## config.mk

```make
export PLATFORM = ihp-sg13g2
export DESIGN_NAME = alu_arbiter_flat
export DESIGN_NICKNAME = d
export VERILOG_FILES = /design/src/rtl/alu_arbiter_if.sv /design/src/rtl/alu_arbiter.sv /design/src/flat_wrapper.sv
export SDC_FILE = /design/constraint.sdc
export NUM_CORES = 1
export LEC_CHECK = 0
export BUFFER_PORTS_ARGS = -buffer_cell sg13g2_buf_2
export CAP_MARGIN = 20
export CORE_MARGIN = 18
export CORE_UTILIZATION = 42
export CTS_CLUSTER_DIAMETER = 30
export DETAILED_ROUTE_END_ITERATION = 8
export HOLD_SLACK_MARGIN = 0.15
export PLACE_DENSITY = 0.78
export SLEW_MARGIN = 20
export SYNTH_ARGS = -nofsm -noshare
export SYNTH_HDL_FRONTEND = slang
export SYNTH_SLANG_ARGS = --single-unit
```

## constraint.sdc

```tcl
create_clock -name i_clk -period 0.9 [get_ports i_clk]
set_input_delay 0 -clock i_clk [delete_from_list [all_inputs] [get_ports i_clk]]
set_output_delay 0 -clock i_clk [all_outputs]
set_load 0.01 [all_outputs]
```

## src/rtl/alu_arbiter_if.sv

```systemverilog
// Requester/response bundle between the issue paths and the ALU arbiter.
// The slave side belongs to the arbiter. The master side belongs to the requesters and the response consumer.
interface alu_arbiter_if #(
  parameter int WIDTH = 8,
  parameter int FW    = 4,
  parameter int SW    = 4
);
  logic             req0_valid;
  logic             req0_ready;
  logic [WIDTH-1:0] req0_a;
  logic [WIDTH-1:0] req0_b;
  logic [FW-1:0]    req0_funct;
  logic             req0_upd;

  logic             req1_valid;
  logic             req1_ready;
  logic [WIDTH-1:0] req1_a;
  logic [WIDTH-1:0] req1_b;
  logic [FW-1:0]    req1_funct;
  logic             req1_upd;

  logic             rsp_valid;
  logic             rsp_ready;
  logic             rsp_id;
  logic [WIDTH-1:0] rsp_result;
  logic [SW-1:0]    rsp_stats;

  modport slave (
    input  req0_valid, req0_a, req0_b, req0_funct, req0_upd,
    input  req1_valid, req1_a, req1_b, req1_funct, req1_upd,
    output req0_ready, req1_ready,
    output rsp_valid, rsp_id, rsp_result, rsp_stats,
    input  rsp_ready
  );

  modport master (
    output req0_valid, req0_a, req0_b, req0_funct, req0_upd,
    output req1_valid, req1_a, req1_b, req1_funct, req1_upd,
    input  req0_ready, req1_ready,
    input  rsp_valid, rsp_id, rsp_result, rsp_stats,
    output rsp_ready
  );
endinterface

```

## src/rtl/alu_arbiter.sv

```systemverilog
// Round-robin two-requester sequencer for the shared ALU. It drives the reserve/restore flag controls
// so that operations with upd=0 never disturb the architectural status flags.
module alu_arbiter #(
  parameter int WIDTH = 8,
  parameter int FW    = 4,
  parameter int SW    = 4
) (
  input  logic             i_clk,
  input  logic             i_rst,
  alu_arbiter_if.slave     bus,
  output logic [WIDTH-1:0] o_alu_a,
  output logic [WIDTH-1:0] o_alu_b,
  output logic [FW-1:0]    o_alu_funct,
  output logic             o_alu_reserve,
  output logic             o_alu_restore,
  input  logic [WIDTH-1:0] i_alu_r,
  input  logic [SW-1:0]    i_alu_stats,
  output logic             o_busy
);

  typedef enum logic [1:0] {IDLE, EXEC, CAP, RESP} state_t;

  state_t           state_q, state_d;
  logic             grant_vld;
  logic             grant_id;
  logic             last_grant_q;
  logic             id_q;
  logic             upd_q;
  logic [WIDTH-1:0] a_q, b_q, result_q;
  logic [FW-1:0]    funct_q;
  logic [SW-1:0]    stats_q;

  // NOTE: sequential state uses non-blocking assignments only, so every flop samples pre-edge values.
  always_ff @(posedge i_clk) begin
    if (i_rst) state_q <= IDLE;
    else       state_q <= state_d;
  end

  // NOTE: every output of this block gets a default value first, so no path through the case infers a latch.
  always_comb begin
    state_d        = state_q;
    grant_vld      = 1'b0;
    grant_id       = 1'b0;
    bus.req0_ready = 1'b0;
    bus.req1_ready = 1'b0;
    o_alu_reserve  = 1'b0;
    o_alu_restore  = 1'b1;
    case (state_q)
      IDLE: begin
        // On a tie, the requester that was not served last wins.
        grant_vld      = bus.req0_valid | bus.req1_valid;
        grant_id       = (bus.req0_valid && bus.req1_valid) ? ~last_grant_q : bus.req1_valid;
        bus.req0_ready = grant_vld & ~grant_id;
        bus.req1_ready = grant_vld &  grant_id;
        if (grant_vld) state_d = EXEC;
      end
      EXEC: begin
        o_alu_restore = 1'b0;
        state_d       = CAP;
      end
      CAP: begin
        // Reserve commits the operation's flags. Restore discards them.
        o_alu_reserve = upd_q;
        o_alu_restore = ~upd_q;
        state_d       = RESP;
      end
      RESP: begin
        if (bus.rsp_ready) state_d = IDLE;
      end
      default: state_d = IDLE;
    endcase
  end

  always_ff @(posedge i_clk) begin
    if (i_rst) begin
      last_grant_q <= 1'b1;
      id_q         <= 1'b0;
      upd_q        <= 1'b0;
      a_q          <= '0;
      b_q          <= '0;
      funct_q      <= '0;
      result_q     <= '0;
      stats_q      <= '0;
    end else begin
      if (state_q == IDLE && grant_vld) begin
        last_grant_q <= grant_id;
        id_q         <= grant_id;
        upd_q        <= grant_id ? bus.req1_upd   : bus.req0_upd;
        a_q          <= grant_id ? bus.req1_a     : bus.req0_a;
        b_q          <= grant_id ? bus.req1_b     : bus.req0_b;
        funct_q      <= grant_id ? bus.req1_funct : bus.req0_funct;
      end
      if (state_q == EXEC) result_q <= i_alu_r;
      if (state_q == CAP)  stats_q  <= i_alu_stats;
    end
  end

  assign o_alu_a        = a_q;
  assign o_alu_b        = b_q;
  assign o_alu_funct    = funct_q;
  assign o_busy         = (state_q != IDLE);
  assign bus.rsp_valid  = (state_q == RESP);
  assign bus.rsp_id     = id_q;
  assign bus.rsp_result = result_q;
  assign bus.rsp_stats  = stats_q;

endmodule
```

## src/flat_wrapper.sv

```systemverilog
// flat-port wrapper written by rule: the top's interface ports become plain ports
module alu_arbiter_flat 
#(
  parameter int WIDTH = 8,
  parameter int FW    = 4,
  parameter int SW    = 4
)
  (i_clk, i_rst, o_alu_a, o_alu_b, o_alu_funct, o_alu_reserve, o_alu_restore, i_alu_r, i_alu_stats, o_busy, bus_req0_valid, bus_req0_a, bus_req0_b, bus_req0_funct, bus_req0_upd, bus_req1_valid, bus_req1_a, bus_req1_b, bus_req1_funct, bus_req1_upd, bus_req0_ready, bus_req1_ready, bus_rsp_valid, bus_rsp_id, bus_rsp_result, bus_rsp_stats, bus_rsp_ready);
  alu_arbiter_if #(.WIDTH(WIDTH), .FW(FW), .SW(SW)) bus_i ();
  input  logic i_clk;
  input  logic i_rst;
  output logic [WIDTH-1:0] o_alu_a;
  output logic [WIDTH-1:0] o_alu_b;
  output logic [FW-1:0] o_alu_funct;
  output logic o_alu_reserve;
  output logic o_alu_restore;
  input  logic [WIDTH-1:0] i_alu_r;
  input  logic [SW-1:0] i_alu_stats;
  output logic o_busy;
  input wire logic [$bits(bus_i.req0_valid)-1:0] bus_req0_valid;
  input wire logic [$bits(bus_i.req0_a)-1:0] bus_req0_a;
  input wire logic [$bits(bus_i.req0_b)-1:0] bus_req0_b;
  input wire logic [$bits(bus_i.req0_funct)-1:0] bus_req0_funct;
  input wire logic [$bits(bus_i.req0_upd)-1:0] bus_req0_upd;
  input wire logic [$bits(bus_i.req1_valid)-1:0] bus_req1_valid;
  input wire logic [$bits(bus_i.req1_a)-1:0] bus_req1_a;
  input wire logic [$bits(bus_i.req1_b)-1:0] bus_req1_b;
  input wire logic [$bits(bus_i.req1_funct)-1:0] bus_req1_funct;
  input wire logic [$bits(bus_i.req1_upd)-1:0] bus_req1_upd;
  output wire logic [$bits(bus_i.req0_ready)-1:0] bus_req0_ready;
  output wire logic [$bits(bus_i.req1_ready)-1:0] bus_req1_ready;
  output wire logic [$bits(bus_i.rsp_valid)-1:0] bus_rsp_valid;
  output wire logic [$bits(bus_i.rsp_id)-1:0] bus_rsp_id;
  output wire logic [$bits(bus_i.rsp_result)-1:0] bus_rsp_result;
  output wire logic [$bits(bus_i.rsp_stats)-1:0] bus_rsp_stats;
  input wire logic [$bits(bus_i.rsp_ready)-1:0] bus_rsp_ready;
  assign bus_i.req0_valid = bus_req0_valid;
  assign bus_i.req0_a = bus_req0_a;
  assign bus_i.req0_b = bus_req0_b;
  assign bus_i.req0_funct = bus_req0_funct;
  assign bus_i.req0_upd = bus_req0_upd;
  assign bus_i.req1_valid = bus_req1_valid;
  assign bus_i.req1_a = bus_req1_a;
  assign bus_i.req1_b = bus_req1_b;
  assign bus_i.req1_funct = bus_req1_funct;
  assign bus_i.req1_upd = bus_req1_upd;
  assign bus_req0_ready = bus_i.req0_ready;
  assign bus_req1_ready = bus_i.req1_ready;
  assign bus_rsp_valid = bus_i.rsp_valid;
  assign bus_rsp_id = bus_i.rsp_id;
  assign bus_rsp_result = bus_i.rsp_result;
  assign bus_rsp_stats = bus_i.rsp_stats;
  assign bus_i.rsp_ready = bus_rsp_ready;
  alu_arbiter #(.WIDTH(WIDTH), .FW(FW), .SW(SW)) u_core (.i_clk(i_clk), .i_rst(i_rst), .bus(bus_i), .o_alu_a(o_alu_a), .o_alu_b(o_alu_b), .o_alu_funct(o_alu_funct), .o_alu_reserve(o_alu_reserve), .o_alu_restore(o_alu_restore), .i_alu_r(i_alu_r), .i_alu_stats(i_alu_stats), .o_busy(o_busy));
endmodule
```

# After elaboration in Yosys (flattened, before gate mapping)
# Cells that the tools add are included.
[op_classes]
bitwise_logic = 6
n_eq_ne = 5
reduce_logical = 5
n_mux = 14
[op_table]
columns = ["operator", "count"]
rows = [
  ["$mux 8", 2],
  ["$pmux 2 s4", 1],
  ["$mux 1", 7],
  ["$eq 2x2->1 const B", 2],
  ["$mux 2", 2],
  ["$mux 4", 1],
  ["$ne 2x1->1 const B", 2],
  ["$not 1->1", 3],
  ["$and 1x1->1", 2],
  ["$eq 2x1->1 const B", 1],
  ["$logic_and 1x1->1", 2],
  ["$logic_not 2->1", 1],
  ["$pmux 1 s2", 1],
  ["$reduce_and 2->1", 1],
  ["$reduce_bool 2->1", 1],
  ["$or 1x1->1", 1],
]
[word_totals]
reg_bits = 37
word_cells = 39
in_bits = 59

# Depth between registers and ports, before layout
# Gate-level depths: netlist of run 1.
[depth]
word_depth = 5
depth_mapped = 6
ltp_nobuf = 4

# Least setup slack after synthesis of run 1
# Ideal clock, no wire load.
[synth_timing]
path_kind = "reg-to-reg"
from = "reg u_core.state_q[0]"
to = "reg u_core.b_q[4] (netlist: u_core.o_alu_b[4])"
setup_slack_ps = 93
stages_incl_launch_ff = 7
arrival_time_ps = 675
required_time_ps = 768
setup_time_ps = 132
cell_sequence = "dfrbpq_1 buf_8 nor2_2 inv_4 buf_8 a221oi_1 a221oi_1"
[synth_between]
elab_chain_cells = 3
elab_cells_between_ends = 5
cone_classes = "3 x mux; 2 x reduce/logical"
[synth_lines]
columns = ["element", "line", "source"]
rows = [
  ["from (decl)", "alu_arbiter.sv:23", "state_t state_q, state_d;"],
  ["from (signal assigned)", "alu_arbiter.sv:36", "else state_q <= state_d;"],
  ["$logic_not 2->1 (*)", "alu_arbiter.sv:48, alu_arbiter.sv:85", ""],
  ["$mux 1", "alu_arbiter.sv:48", "case (state_q)"],
  ["$mux 8 / $logic_and 1x1->1 (equally long branches)", "alu_arbiter.sv:90, alu_arbiter.sv:85", ""],
  ["to (signal assigned)", "alu_arbiter.sv:90", "b_q <= grant_id ? bus.req1_b : bus.req0_b;"],
  ["to (decl)", "alu_arbiter.sv:29", "logic [WIDTH-1:0] a_q, b_q, result_q;"],
]
# Every way passes the cells marked *; elsewhere a longest branch is shown, timed or not.
# A chain may end at the register's enable or synchronous reset.

# Worst setup path in the final report of run 1
[layout_timing]
from = "reg u_core.state_q[1]"
to = "reg u_core.b_q[4] (netlist: u_core.o_alu_b[4])"
# The elaborated chain is that of the path after synthesis.

==> results_dict.tcl, run 1 <==
set metrics [dict create \
    path_clk_slew_ns 0.04 \
    overflow 0 \
    wl_microns 11180 \
    hold_depth 4 \
    path_max_fanout 8 \
    fin_area_sq_um 6216 \
    fin_hold_ws_ns 0.1595 \
    reg2reg_depth 6 \
    max_freq_mhz 1049 \
    num_antenna_cells 0 \
    intPower_mw 3.329 \
    taps 0 \
    synth-seq-area-share 0.4852 \
    synth_warnings 1 \
    hp-start "bus_req1_valid" \
    die_x_microns 130.3 \
    startpoint "u_core.state_q[1]" \
    place_inst 375 \
    startpoint_type "flop" \
    crit_family "buffers and inverters" \
    fanout_violations 0 \
    grt_max_degree 9 \
    placed_area_sq_um 4913 \
    port-buffer-count 97 \
    combPwrFrac 0.234 \
    pre_cts_ws_ns -0.006459 \
    row_count 24 \
    syn_inst 232 \
    cp.buffers_inverters 3 \
    tns_ns -0.6766 \
    finalCriticalPeriod_ns 0.9530 \
    initial_core_util 0.4400 \
    grt_use_total 0.08852 \
    maxCapViolations 0 \
    vias 2546 \
    syn_to_final_growth_pct 66.39 \
    gp_congestion 0.5248 \
    core_sq_um 8491 \
    holdPathEnd "u_core.o_alu_b[1]" \
    io_pins 98 \
    drc_errors 0 \
    viasPerCell 5.523 \
    relSlewSlack 0.9094 \
    outcome "finished, violations left" \
    antenna_found_initial 0 \
    fillCellCount 384 \
    pwr-share-seq 0.585 \
    p_sw_frac 0.2120 \
    cts_buffer_depth 2 \
    slew_violations 0 \
    critPathKind "reg -> reg" \
    setup_ws_ns -0.05302 \
    fp.dieH_microns 130.3 \
    ys_types 24 \
    max-vdd-ir-drop_v 0.007178 \
    cp.arrival_ns 1.04 \
    p_switching_uw 895.8 \
    grt_setup_unrepaired "yes" \
    tightest_slew_ns 0.2273 \
    slowest_stage "dfrbpq_1" \
    path_cells "nor2_2, buf_1, nand2b_2, buf_2, buf_8, a221oi_1" \
    required_ns 0.99 \
    rrSetupSlack_ns -0.05 \
    cp-end-kind "flop" \
    syn_avg_cell_area_sq_um 16.10 \
    firstDrtPassIters 4 \
    drive_gt1_frac 0.2972 \
    htreeDepth 3 \
    ys_ff_latch 37 \
    grt_pass1_wl_microns 16840 \
    final_util 0.7321 \
    clk_latency_ns 0.23 \
    first_global_vias 2550 \
    dpl.hpwl_microns 7607 \
    rr_startpoint "u_core.state_q[1]" \
    post_drt_wl_per_cell_microns 24.24 \
    setup_violations 21 \
    die-area_sq_um 16980 \
    period_share 1.059 \
    drt_iter0_markers 226 \
    violations "setup timing" \
    ys.flop_type "dfrbpq_1" \
    cts_num_sinks 37 \
    reg2reg_to "u_core.o_alu_b[4]" \
    powerDensity_nw_per_um2 679.7 \
    timing.hold.worst.class "in -> reg" \
    fin_cells 461 \
    ant_nets 0 \
    p_total_mw 4.225 \
    nets 519 \
    fin_worst_skew_ns 0.007174 \
    netlist_area_sq_um 3736 \
    clockPowerShare 0.181 \
    cts_tree "built" \
    clockRootBuffer "buf_4" \
    max_stage_delay_ns 0.19 \
    hold_viol 0 \
    leakage_nw 195.0 \
    cts_made_buffers 9 \
]
[power by group through the flow]
| stage | logic [mW] | clock network [mW] | registers (mW) |
|---|---|---|---|
| 6_report | 0.990 | 0.765 | 2.47 |
| 5_1_grt | 1.07 | 0.848 | 2.48 |
| 4_1_cts | 0.914 | 0.778 | 2.47 |
| 3_5_place_dp | 0.729 | 0 | 2.49 |
| 3_3_place_gp | 0.715 | 0 | 2.49 |
| 2_1_floorplan | 0.389 | 0 | 2.52 |
[worst min-delay path, stage by stage]
cell,delay (ns)
buf_2,0.10
inv_2,0.08
o21ai_1,0.11
a221oi_1,0.05
[area by class of cell]
cell class / count / area [sq um] / area share
tie: 37 / 268.5 / 0.04320
sequential: 37 / 1814 / 0.2919
multi-input combinational: 146 / 1533 / 0.2466
timing repair buffer: 204 / 2308 / 0.3713
clock buffer: 9 / 130.6 / 0.02102
clock inverter: 3 / 16.33 / 0.002627
inverter: 25 / 145.2 / 0.02335
[kinds of logic after synthesis]
| group | count (synthesis) | share of synthesized area |
|---|---|---|
| AO/OA/AOI/OAI | 80 | 0.2555 |
| buffers and inverters | 48 | 0.1083 |
| flip-flops | 37 | 0.4852 |
| other | 1 | 0.001943 |
| AND/OR/NAND/NOR | 66 | 0.1491 |
[state kept, by name, summed over array words and instances, names as in the netlist]
signal,flops
u_core.bus.rsp_result,8
u_core.o_alu_a,8
u_core.o_alu_b,8
u_core.bus.rsp_stats,4
u_core.o_alu_funct,4
u_core.state_q,2
u_core.bus.rsp_id,1
u_core.last_grant_q,1
u_core.upd_q,1
[per-layer routing]
metal,vias up,wire (microns),track usage
Metal3,111,4129,0.1146
Metal2,1157,6172,0.2428
Metal4,0,874,0.01623
Metal5,-,0,0
Metal1,1278,-,-
[cell usage in the layout, fill, tap and decap left out]
cell type,netlist,layout
a21oi_1,15,15
a221oi_1,42,42
and2_1,23,22
and2_2,0,1
and3_1,1,1
buf_1,10,30
buf_2,7,106
buf_4,2,15
buf_8,4,4
dfrbpq_1,37,36
dfrbpq_2,0,1
dlygate4sd3_1,0,58
inv_1,22,25
inv_2,2,2
inv_4,1,1
nand2_1,28,27
nand2_2,0,1
nand2b_1,2,1
nand2b_2,1,2
nand3_1,1,1
nor2_1,3,2
nor2_2,1,2
nor2b_1,2,2
nor2b_2,1,1
nor3_1,2,1
nor3_2,0,1
o21ai_1,23,23
or2_1,1,1
tiehi,1,37
[cells in the mapped netlist, types with 2 or more instances]
| cell type | number | area share |
|---|---|---|
| a221oi_1 | 42 | 0.16 |
| dfrbpq_1 | 37 | 0.49 |
| nor3_1 | 2 | 0.0049 |
| nor2b_1 | 2 | 0.0049 |
| nor2_1 | 3 | 0.0058 |
| buf_2 | 7 | 0.017 |
| buf_4 | 2 | 0.0078 |
| buf_1 | 10 | 0.019 |
| buf_8 | 4 | 0.025 |
| o21ai_1 | 23 | 0.056 |
| inv_2 | 2 | 0.0039 |
| inv_1 | 22 | 0.032 |
| and2_1 | 23 | 0.056 |
| nand2_1 | 28 | 0.054 |
| nand2b_1 | 2 | 0.0049 |
| a21oi_1 | 15 | 0.036 |
[what timing repair did]
item / CTS / global route
endpoints found under the hold margin: 37 / 0
setup endpoints to repair: 21 / 25
setup buffers: 7 / 9
pin swaps: 2 / 15
cloned: 0 / 0
hold buffers: 58 / 0
gates resized for setup: 7 / 9
[how the worst max path moves through the flow]
| stage | endpoint | slack (ns) | cells past startpoint |
|---|---|---|---|
| global placement | u_core.o_alu_a[0] | 0.03 | 4 |
| detailed placement | u_core.o_alu_a[3] | -0.006 | 4 |
| floorplan | u_core.o_alu_b[4] | 0.09 | 6 |
| global route | u_core.o_alu_funct[0] | -0.11 | 6 |
| finish | u_core.o_alu_b[4] | -0.05 | 6 |
| CTS | bus_req1_ready | -0.008 | 5 |
Note: power is estimated with default switching activity, not from simulation.
==> inputs of run 2 (changes only) <==
- ABC_AREA: unset -> 1
==> run 2 against run 1 <==
  * The run still ends with setup timing unresolved
  * Sequential power grew 2%
  * Worst setup slack lost 0.0048 ns
  * Clock skew shrank 0.0044 ns
  * Final area grew 5.5%
  * Fmax shrank 0.50%
  * Synthesized cell count grew 15%
  * Global-route usage grew 0.28 points
  * Sequential share of layout area shrank 1.5 points
  * Clock-buffer cell count is the same
  * Register-to-register slack is essentially flat
  * Largest cell class unchanged
==> results_dict.tcl, run 2 <==
set metrics [dict create \
    leakage_nw 183.9 \
    row_count 24 \
    syn_inst 267 \
    synth_warnings 1 \
    cts_buffer_depth 2 \
    syn_to_final_growth_pct 80.43 \
    clockRootBuffer "buf_4" \
    viasPerCell 4.856 \
    placed_area_sq_um 4986 \
    outcome "finished, violations left" \
    drive_gt1_frac 0.3520 \
    wl_microns 11270 \
    tightest_slew_ns 0.1928 \
    startpoint_type "flop" \
    fin_cells 500 \
    relSlewSlack 0.9231 \
    fillCellCount 343 \
    hold_viol 0 \
    grt_use_total 0.09129 \
    first_global_vias 2442 \
    netlist_area_sq_um 3634 \
    synth_area_leaders "dfrbpq_1 (50%), nor2b_1 (10%), a21oi_1 (9.5%)" \
    ant_nets 0 \
    period_share 1.064 \
    seq_area_sq_um 1814 \
    p_switching_uw 995.8 \
    grt_max_degree 9 \
    dpl.hpwl_microns 7172 \
    drc_errors 0 \
    htreeDepth 3 \
    ys_types 14 \
    grt_setup_unrepaired "yes" \
    fanout_violations 0 \
    num_antenna_cells 0 \
    nets 558 \
    fp.dieH_microns 129.0 \
    yosysTopAreaCellShare 0.4988 \
    use_metal3 0.1219 \
    post_drt_wl_per_cell_microns 22.54 \
    cp.arrival_ns 1.06 \
    required_ns 1.00 \
    io_pins 98 \
    path_clk_slew_ns 0.04 \
    setup_violations 29 \
    gp_congestion 0.5213 \
    multi_input_area_sq_um 1598 \
    setup_ws_ns -0.05785 \
    grt_pass1_wl_microns 16230 \
    ys_ff_latch 37 \
    antenna_found_initial 0 \
    use_metal2 0.2578 \
    use_metal4 0.002595 \
    firstDrtPassIters 4 \
    fin_worst_skew_ns 0.002771 \
    taps 0 \
    clk_latency_ns 0.23 \
    drt_iter0_markers 175 \
    path_max_fanout 5 \
    intPower_mw 3.535 \
    cts_num_sinks 37 \
    pwr-share-seq 0.557 \
    final_cell_mix "buf_2 (104), dlygate4sd3_1 (58), inv_1 (43)" \
    die_x_microns 129.0 \
    p_sw_frac 0.2198 \
    max-vdd-ir-drop_v 0.006537 \
    clockPowerShare 0.166 \
    core_sq_um 8404 \
    slew_violations 0 \
    violations "setup timing" \
    cts_made_buffers 9 \
    synth-seq-area-share 0.4988 \
    top_usage_layer "Metal2" \
    critPathKind "reg -> reg" \
    overflow 0 \
    initial_core_util 0.4324 \
    ys.flop_type "dfrbpq_1" \
    combPwrFrac 0.277 \
    cp-end-kind "flop" \
    cts_tree "built" \
    max_freq_mhz 1044 \
    port-buffer-count 97 \
    finalCriticalPeriod_ns 0.9579 \
    maxCapViolations 0 \
    final_common_cell "buf_2" \
    yosysTopAreaCell "dfrbpq_1" \
    place_inst 414 \
    vias 2428 \
    die-area_sq_um 16650 \
    synth_commonest_cells "nand2_1 (46), inv_1 (42), nor2b_1 (42)" \
    yosysMostFrequentCell "nand2_1" \
    syn_avg_cell_area_sq_um 13.61 \
    powerDensity_nw_per_um2 691.0 \
    fin_area_sq_um 6557 \
    timing.hold.worst.class "in -> reg" \
]
## run 2: kinds of logic after synthesis
family | share of synthesized area
and+or+nand+nor | 0.2736
other | 0.001997
buffers and inverters | 0.09835
DFF | 0.4988
AOI/OAI and AO/OA | 0.1273
## run 2: worst paths after layout
path | start | endpoint | slack, ns | depth (start not counted)
max | u_core.state_q[1] | u_core.o_alu_b[5] | -0.06 | 8
min | bus_req1_valid | u_core.o_alu_b[4] | 0.24 | 7
max reg2reg | u_core.state_q[1] | u_core.o_alu_b[5] | -0.06 | 8
min reg2reg | u_core.bus.rsp_id | u_core.bus.rsp_id | 0.31 | 2
## run 2: what timing repair did
action                                 4_1_cts  5_1_grt
hold buffers                                58        0
setup endpoints to repair                   25       35
setup buffers                               12        6
endpoints found under the hold margin       37        0
pin swaps                                    3        4
resized for setup                           33       31
## run 2: layout make-up
type | count | share of cell area
repair buffers | 201 | 0.3774
flip-flops and latches | 37 | 0.2767
multi-input cells | 170 | 0.2438
tie cells | 37 | 0.04095
inverters | 43 | 0.03874
clock buffers | 9 | 0.01992
clock inverters | 3 | 0.002490
## run 2: stage by stage
stage          total power [mW]  setup WS, ns  utilization  hold slack (ns)  setup TNS [ns]
2_1_floorplan             2.969      0.001616            -          0.09890               0
3_3_place_gp              3.369       0.02574       0.5933           0.1622               0
3_5_place_dp              3.392      -0.04148       0.5933           0.1667         -0.4853
4_1_cts                   4.409      -0.02608       0.7543           0.2049         -0.1597
5_1_grt                   4.732       -0.1220       0.7802           0.2540          -2.931
6_report                  4.531      -0.05785       0.7802           0.2443         -0.5809
## run 2: power by group through the flow
stage	combinational (mW)	clock, mW	sequential, mW
3_3_place_gp	0.832	0	2.54
4_1_cts	1.12	0.764	2.52
5_1_grt	1.36	0.836	2.54
2_1_floorplan	0.400	0	2.57
3_5_place_dp	0.848	0	2.54
6_report	1.26	0.753	2.52
## run 2: metal layers
metal / up-vias / wire length, microns / share of wire
Metal5: - / 0 / 0
Metal4: 0 / 565 / 0.050
Metal3: 90 / 4245 / 0.38
Metal2: 1053 / 6460 / 0.57
Metal1: 1285 / - / -
## run 2: worst max-delay path, cell delays in order, from the launching register on
cell	delay, ns
dfrbpq_2	0.19
nor2_2	0.09
inv_2	0.04
nor2_2	0.12
inv_4	0.06
buf_8	0.08
buf_8	0.07
a21oi_2	0.07
nor2b_1	0.12
